**src/rtl/difftest_csr_sync_ctrl.sv**
```systemverilog
// Shadow CSR collector for difftest: round-robin serialises CSR writes from commit-side
// requesters and publishes one frozen snapshot per closed commit group over valid/ready.
module difftest_csr_sync_ctrl #(
    parameter int NREQ    = 3,
    parameter int XLEN    = 76,
    parameter int NCSR    = 16,
    parameter int TIMEOUT = 64
) (
    input  logic                   clock,
    input  logic                   reset,
    input  logic [NREQ-1:0]        req_valid,
    output logic [NREQ-1:0]        req_ready,
    input  logic [NREQ*4-1:0]      req_idx,
    input  logic [NREQ*XLEN-1:0]   req_data,
    input  logic [NREQ-1:0]        req_last,
    input  logic [1:0]             priv_in,
    output logic                   snap_valid,
    input  logic                   snap_ready,
    output logic [NCSR*XLEN-1:0]   snap_csrs,
    output logic [1:0]             snap_priv,
    output logic [7:0]             snap_seq,
    output logic                   err_sticky
);

    localparam int PTRW = (NREQ > 1) ? $clog2(NREQ) : 1;
    localparam int TCW  = $clog2(TIMEOUT) + 1;

    typedef enum logic [1:0] {
        IDLE,
        COLLECT,
        EMIT
    } state_t;

    state_t            state;
    state_t            state_nxt;
    logic [PTRW-1:0]   rr_ptr;
    logic [TCW-1:0]    tcnt;
    logic [XLEN-1:0]   shadow [NCSR];

    logic [3:0]        idx_a  [NREQ];
    logic [XLEN-1:0]   data_a [NREQ];

    logic [PTRW-1:0]   gsel;
    logic [PTRW-1:0]   cand;
    logic              found;
    logic [3:0]        cur_idx;
    logic [XLEN-1:0]   cur_data;
    logic              cur_last;
    logic              accept;
    logic              accept_last;
    logic              idx_ok;
    logic              timeout;

    for (genvar r = 0; r < NREQ; r++) begin : g_unpack
        assign idx_a[r]  = req_idx[r*4 +: 4];
        assign data_a[r] = req_data[r*XLEN +: XLEN];
    end

    for (genvar k = 0; k < NCSR; k++) begin : g_snap
        assign snap_csrs[k*XLEN +: XLEN] = shadow[k];
    end

    // Grant the first valid requester at or after the pointer; nothing is granted while a
    // snapshot is pending so the shadow file cannot change under the sink.
    always_comb begin
        req_ready = '0;
        gsel      = '0;
        cand      = '0;
        found     = 1'b0;
        cur_idx   = '0;
        cur_data  = '0;
        cur_last  = 1'b0;
        if (state != EMIT) begin
            for (int off = 0; off < NREQ; off++) begin
                cand = PTRW'((int'(rr_ptr) + off) % NREQ);
                if (!found && req_valid[cand]) begin
                    found           = 1'b1;
                    req_ready[cand] = 1'b1;
                    gsel            = cand;
                    cur_idx         = idx_a[cand];
                    cur_data        = data_a[cand];
                    cur_last        = req_last[cand];
                end
            end
        end
    end

    assign accept      = |req_ready;
    assign accept_last = accept && cur_last;
    assign idx_ok      = {28'b0, cur_idx} < 32'(NCSR);
    assign timeout     = (state == COLLECT) && (tcnt == TCW'(TIMEOUT - 1)) && !accept_last;
    assign snap_valid  = (state == EMIT);

    // A last beat closes the group; a timeout force-closes it when the last beat never comes.
    always_comb begin
        state_nxt = state;
        case (state)
            IDLE: begin
                if (accept_last)
                    state_nxt = EMIT;
                else if (accept)
                    state_nxt = COLLECT;
            end
            COLLECT: begin
                if (accept_last || timeout)
                    state_nxt = EMIT;
            end
            EMIT: begin
                if (snap_ready)
                    state_nxt = IDLE;
            end
            default: state_nxt = IDLE;
        endcase
    end

    always_ff @(posedge clock or posedge reset) begin
        if (reset) begin
            state      <= IDLE;
            rr_ptr     <= '0;
            tcnt       <= '0;
            snap_priv  <= 2'b11;
            snap_seq   <= 8'd0;
            err_sticky <= 1'b0;
        end else begin
            state <= state_nxt;
            if (accept)
                rr_ptr <= (gsel == PTRW'(NREQ - 1)) ? '0 : gsel + 1'b1;
            if (state == COLLECT && state_nxt == COLLECT)
                tcnt <= tcnt + 1'b1;
            else
                tcnt <= '0;
            if (accept_last)
                snap_priv <= priv_in;
            if (state == EMIT && snap_ready)
                snap_seq <= snap_seq + 8'd1;
            if ((accept && !idx_ok) || timeout)
                err_sticky <= 1'b1;
        end
    end

    // Out-of-range indices match no entry here, so their data is silently dropped.
    always_ff @(posedge clock or posedge reset) begin
        if (reset) begin
            for (int k = 0; k < NCSR; k++)
                shadow[k] <= '0;
        end else begin
            for (int k = 0; k < NCSR; k++)
                if (accept && cur_idx == 4'(k))
                    shadow[k] <= cur_data;
        end
    end

endmodule

```
**config.mk**
```make
export PLATFORM = ihp-sg13g2
export DESIGN_NAME = difftest_csr_sync_ctrl
export DESIGN_NICKNAME = d
export VERILOG_FILES = /design/src/rtl/difftest_csr_sync_ctrl.sv
export SDC_FILE = /design/constraint.sdc
export NUM_CORES = 2
export LEC_CHECK = 0
export CAP_MARGIN = 20
export CORE_MARGIN = 30
export CORE_UTILIZATION = 30
export DETAILED_ROUTE_END_ITERATION = 12
export DONT_BUFFER_PORTS = 1
export PLACE_DENSITY = 0.55
export REMOVE_ABC_BUFFERS = 1
export SKIP_LAST_GASP = 1
export SLEW_MARGIN = 20
export SYNTH_ARGS = -nofsm -noshare
export SYNTH_HDL_FRONTEND = slang
export SYNTH_SLANG_ARGS = --single-unit
```
**constraint.sdc**
```tcl
create_clock -name clock -period 26 [get_ports clock]
set_input_delay 1.3 -clock clock [delete_from_list [all_inputs] [get_ports clock]]
set_output_delay 1.3 -clock clock [all_outputs]
set_load 0.1 [all_outputs]
```
### Word-level counts from Yosys, hierarchy flattened

Index checks and enable logic that the tools add are counted.

| storage, ports and cells | value |
|---|---|
| logic and storage cells | 167 |
| register bits | 1238 |
| input port bits | 251 |
| output and inout bits | 1231 |

| cells by class | value |
|---|---|
| mux-type cells | 69 |
| order comparisons | 9 |
| $add $sub $neg | 5 |
| bitwise operators | 5 |
| equality and inequality tests | 21 |
| reductions and logical operators | 33 |
| divide/modulo/power cells | 3 |

Operator list:

| kind | count |
|---|---|
| two-way mux 76 bit | 10 |
| binary-select mux 76 bit (select 2 bit) | 3 |
| remainder unit 32 x 3 -> 32 bit (second input constant) | 2 |
| two-way mux 4 bit | 10 |
| equality test 4 bit (second input constant) | 8 |
| remainder unit 3 x 3 -> 32 bit (second input constant) | 1 |
| logical AND 1 bit | 26 |
| binary-select mux 4 bit (select 2 bit) | 3 |
| two-way mux 2 bit | 9 |
| two-way mux 3 bit | 6 |
| two-way mux 1 bit | 17 |
| equality test 4 x 3 -> 1 bit (second input constant) | 4 |
| binary-select mux 1 bit (select 2 bit) | 6 |
| >= comparator 3 bit (second input constant) | 3 |
| less-than comparator 2 x 3 -> 1 bit (second input constant) | 3 |
| inverter 2 -> 3 bit | 3 |
| adder 8 x 1 -> 8 bit (second input constant) | 1 |
| equality test 4 x 2 -> 1 bit (second input constant) | 2 |
| adder 7 x 1 -> 7 bit (second input constant) | 1 |
| equality test 7 x 6 -> 1 bit (second input constant) | 1 |
| two-way mux 7 bit | 1 |
| demux 1 bit (select 2 bit) | 3 |
| >= comparator 2 x 1 -> 1 bit (second input constant) | 3 |
| OR 3 bit | 2 |
| other kinds (13) | 17 |

### Logic depth before layout (Yosys ltp)

| logic depth | value |
|---|---|
| word-level depth | 23 |
| depth in mapped cells | 13 |
| mapped depth without buffers | 8 |

### Worst setup path before layout

Ideal clock, no wire load.

| timing | value |
|---|---|
| path kind | input -> output |
| start point | input port req_valid[2] |
| end point | output port req_ready[1] |
| slack | 22.533 ns |
| arrival time | 2.167 ns |
| path buffers | 5 |
| required time | 24.700 ns |
| cell stages on the path | 8 |
| cell sequence | buf_8 a21o_1 a221oi_1 buf_4 and2_1 buf_2 buf_8 buf_4 |

| on the way | value |
|---|---|
| cells in the longest elaborated chain, start to end | 12 |
| elaborated cells on any way between the ends | 22 |
| classes of those cells | mux: 16; bitwise: 2; reduce/logical: 4 |

RTL lines:

| element | RTL line | text |
|---|---|---|
| from (decl) | 11 | `input logic [NREQ-1:0] req_valid,` |
| binary-select mux 1 bit (select 2 bit) | 76 | `if (!found && req_valid[cand]) begin` |
| two-way mux 1 bit (not written as such) | 76 |  |
| two-way mux 1 bit | 76 |  |
| two-way mux 1 bit | 73 | `if (state != EMIT) begin` |
| zero test 1 bit | 76 |  |
| logical AND 1 bit | 76 |  |
| two-way mux 1 bit | 76 |  |
| two-way mux 1 bit | 73 |  |
| zero test 1 bit | 76 |  |
| logical AND 1 bit | 76 |  |
| two-way mux 3 bit * | 76 |  |
| two-way mux 3 bit * | 73 |  |
| to (decl) | 12 | `output logic [NREQ-1:0] req_ready,` |

Every way passes the cells marked *; elsewhere a longest branch is shown, timed or not. The select of a mux whose other input is x is not followed.

### Worst setup path after layout

| timing | value |
|---|---|
| start point | input port req_valid[0] |
| end point | register shadow (netlist bit snap_csrs[573]) |

| on the way | value |
|---|---|
| cells in the longest elaborated chain, start to end | 14 |
| elaborated cells on any way between the ends | 33 |
| classes of those cells | eq/ne: 1; mux: 24; bitwise: 2; reduce/logical: 6 |

RTL lines:

| element | RTL line | text |
|---|---|---|
| binary-select mux 1 bit (select 2 bit) | 76 |  |
| two-way mux 1 bit (not written as such) | 76 |  |
| two-way mux 1 bit | 76 |  |
| two-way mux 1 bit | 73 |  |
| zero test 1 bit | 76 |  |
| logical AND 1 bit | 76 |  |
| two-way mux 1 bit | 76 |  |
| two-way mux 1 bit | 73 |  |
| zero test 1 bit | 76 |  |
| logical AND 1 bit | 76 |  |
| two-way mux 3 bit * | 76 |  |
| two-way mux 3 bit * | 73 |  |
| net req_ready[2] | 12 |  |
| OR reduction 3 bit * | 88 | `assign accept = \|req_ready;` |
| logical AND 1 bit * | 148 | `if (accept && cur_idx == 4'(k))` |
| to (signal, indexed assignment) | 149 | `shadow[k] <= cur_data;` |
| to (decl) | 38 | `logic [XLEN-1:0] shadow [NCSR];` |

The timed path passes the listed nets; every way through them passes the cells marked *. The select of a mux whose other input is x is not followed.
A chain may end at the register's enable or synchronous reset.

==> qor.yml <==
timing:
  timing.fmax_mhz: 209
  hold_viol_final: 0
  drv_fanout: 2
  drv_slew: 0
  skew_ps: 8.32
  finalCritPeriodShare_pct: 18.4
  fin_crit_ps: 4790
  setup_violations: 0
  tightest_slew_ps: 1350
  max_slew_margin_pct: 46.0
  rsz0062_at_grt: "false"
  setup_tns_ps: 0
worst_setup_path:
  cpMaxStageDelayCell: "a221oi_1"
  rrSetupSlack_ps: 21760
  crit_chain: "inv_1 -> o21ai_1 -> a221oi_1 -> buf_1 -> buf_1 -> buf_1 -> buf_1 -> buf_1 -> buf_1 -> nand2_1 -> nand2_1 -> buf_1 -> buf_1 -> mux2_1"
  crit_arrival_ps: 5100
  crit_family: "buffers and inverters"
  worst_setup_path_end_kind: "flop"
  rr_worst_depth: 14
  crit_cells: 14
  critPathMaxStageDelay_ps: 920
  crit_top_cell: "buf_1"
  r2r_end: "snap_csrs[573]"
  worstSetupPathType: "in -> reg"
  cp_max_fo: 8
  path_buf_inv: 9
  cp-start-kind: "input pin"
  rr_startpoint: "rr_ptr[0]"
  required_ps: 26310
clock_tree:
  cts_tree: "done"
  clk_pin_slew_worst_paths_ps: 30
  htreeDepth: 5
  clockBufferDepth: 4
  clockRootBuffer: "buf_16"
  cts.sinks: 1238
  post_cts_resize_count: 0
  cts_made_buffers: 204
  clock_latency_ps: 430
  post_cts.repair.setup_buffers: 0
  cts_hold_buf: 0
detailed_routing:
  wl_per_cell_microns: 78.2
  via_per_inst: 7.77
  firstDrtPassIters: 6
  drt_iter0_drc: 1706
  wl_metal3_microns: 141000
  drc: 0
  antenna_left: 0
  vias: 27900
  finalWirelength_microns: 281000
  wl_metal2_microns: 135000
  highest_layer: "Metal5"
  wl_metal4_microns: 4050
grt:
  grt-ovfl-total: 0
  grtUsageTotal_pct: 9.23
  grt_max_degree: 17
  grt_pass1_wl_microns: 361000
  grt_antenna_before_repair: 1
  grt_pass1_vias: 29200
synthesis:
  synth_mux_area_share_pct: 23.9
  synth_area_sq_um: 92300
  synth_compound_area_share_pct: 1.27
  synth_cells: 3152
  synth-xor-area-share_pct: 0.205
  yosysTopAreaCell: "dfrbpq_1"
  ys_seq_area_share_pct: 65.7
  yosys_register_bits: 1238
  synth_comb_area_leader: "multiplexers"
  synth_ff_type: "dfrbpq_1"
  synth.area.top_cells: "dfrbpq_1, mux2_1, buf_16, buf_8, buf_4"
  synthSimpleGateAreaFrac_pct: 2.01
  synth_top_area_share_pct: 65.7
  ys_warn_count: 1
  ys_types: 33
  avgSynthCellArea_sq_um: 29.3
power_and_ir_drop:
  irDropWorstVdd_v: 0.000825
  cellPowerDensity_nw_per_um2: 97.9
  p_leak_nw: 13700
worst_hold_path:
  hold_path_class: "reg -> reg"
  hold_depth: 1
  min_to: "tcnt[6]"
  min-delay-start: "tcnt[6]"
placement:
  port-buffer-count: 0
  dp_hpwl_microns: 231000
  gp_congestion: 0.651
floorplan:
  taps: 0
  initial_utilization_pct: 30.2
  die_w_microns: 615
  die_h_microns: 615
  die-area_sq_um: 378000
  coreArea_sq_um: 306000
  io_pins: 1482
  std_cell_rows: 146
finish:
  nets: 3835
  final_core_util_pct: 32.6
  area_growth_pct: 8.04
  drive_gt1_share_pct: 6.21
  layout_commonest_cell: "dfrbpq_1"
  n_fill_cell: 18400
  mostFrequentLayoutCells: "dfrbpq_1, mux2_1, buf_1"
status:
  status: "finished, violations left"
  violations: "fanout limit"
flow_run:
  max_cap_violations: 0
[layout make-up]
type / instances / area (sq um) / share of cell area [%]
Sequential cell: 1238 / 60600 / 60.8
Multi-Input combinational cell: 1554 / 25300 / 25.4
Clock buffer: 209 / 9480 / 9.51
Timing Repair Buffer: 574 / 4170 / 4.18
Inverter: 12 / 65.3 / 0.0655
Antenna cell: 3 / 16.3 / 0.0164
Clock inverter: 2 / 10.9 / 0.0109
[through the flow]
stage	setup WS [ps]	power [W]	hold slack, ps	cell area [sq um]	std cells
finish	21210	0.00976	280	99700	3592
global route	21080	0.00999	295	99700	3589
CTS	21320	0.00977	281	99700	3589
detailed placement	20700	0.00802	272	90200	3378
global placement	20770	0.00801	270	90200	3378
floorplan	3780	0.00761	260	86000	2804
[worst reg2reg max path: cells and delay by family (launching register included)]
kind | cells | stage delay [ps]
flip-flops | 1 | 220
multiplexers | 1 | 130
AND/OR/NAND/NOR | 3 | 360
buffers and inverters | 8 | 2400
AO/OA/AOI/OAI | 2 | 1020
[metal layers]
metal	track usage [%]	up-vias
Metal3	16.8	509
Metal4	0	8
Metal1	-	12900
Metal2	20.4	14500
Metal5	0	-
[state kept, by name, summed over array words and instances (netlist names)]
name        cells
rr_ptr          2
state           2
snap_csrs    1216
err_sticky      1
snap_priv       2
tcnt            7
snap_seq        8
[Yosys cell counts (all sizes together) (6+ instances only)]
cell type,n
a21oi,6
inv,12
buf,348
nand2,159
a21o,6
nor2,11
a22oi,80
o21ai,10
xnor2,9
mux2,1217
and2,12
dfrbpq,1238
nor4,14
[cells by family after synthesis]
family | Yosys count
muxes | 1217
AOI/OAI and AO/OA | 107
xor gates and xnor gates | 13
and+or+nand+nor | 217
DFF | 1238
buffers and inverters | 360
[power breakdown]
part / switching [W] / internal (W)
sequential: 0.00324 / 0.00367
clock: 0.000599 / 0.00117
combinational: 0.000509 / 0.000563
total: 0.00434 / 0.00540
[worst max path at each step]
stage,from,end,slack (ps)
after floorplan,reset,err_sticky,3780
after global placement,req_valid[2],snap_csrs[557],20770
after detailed placement,req_valid[2],snap_csrs[602],20700
after CTS,req_valid[2],snap_csrs[580],21320
after global routing,req_valid[0],snap_csrs[573],21080
final,req_valid[0],snap_csrs[573],21210
No activity file was read; power rests on OpenSTA's default activity.
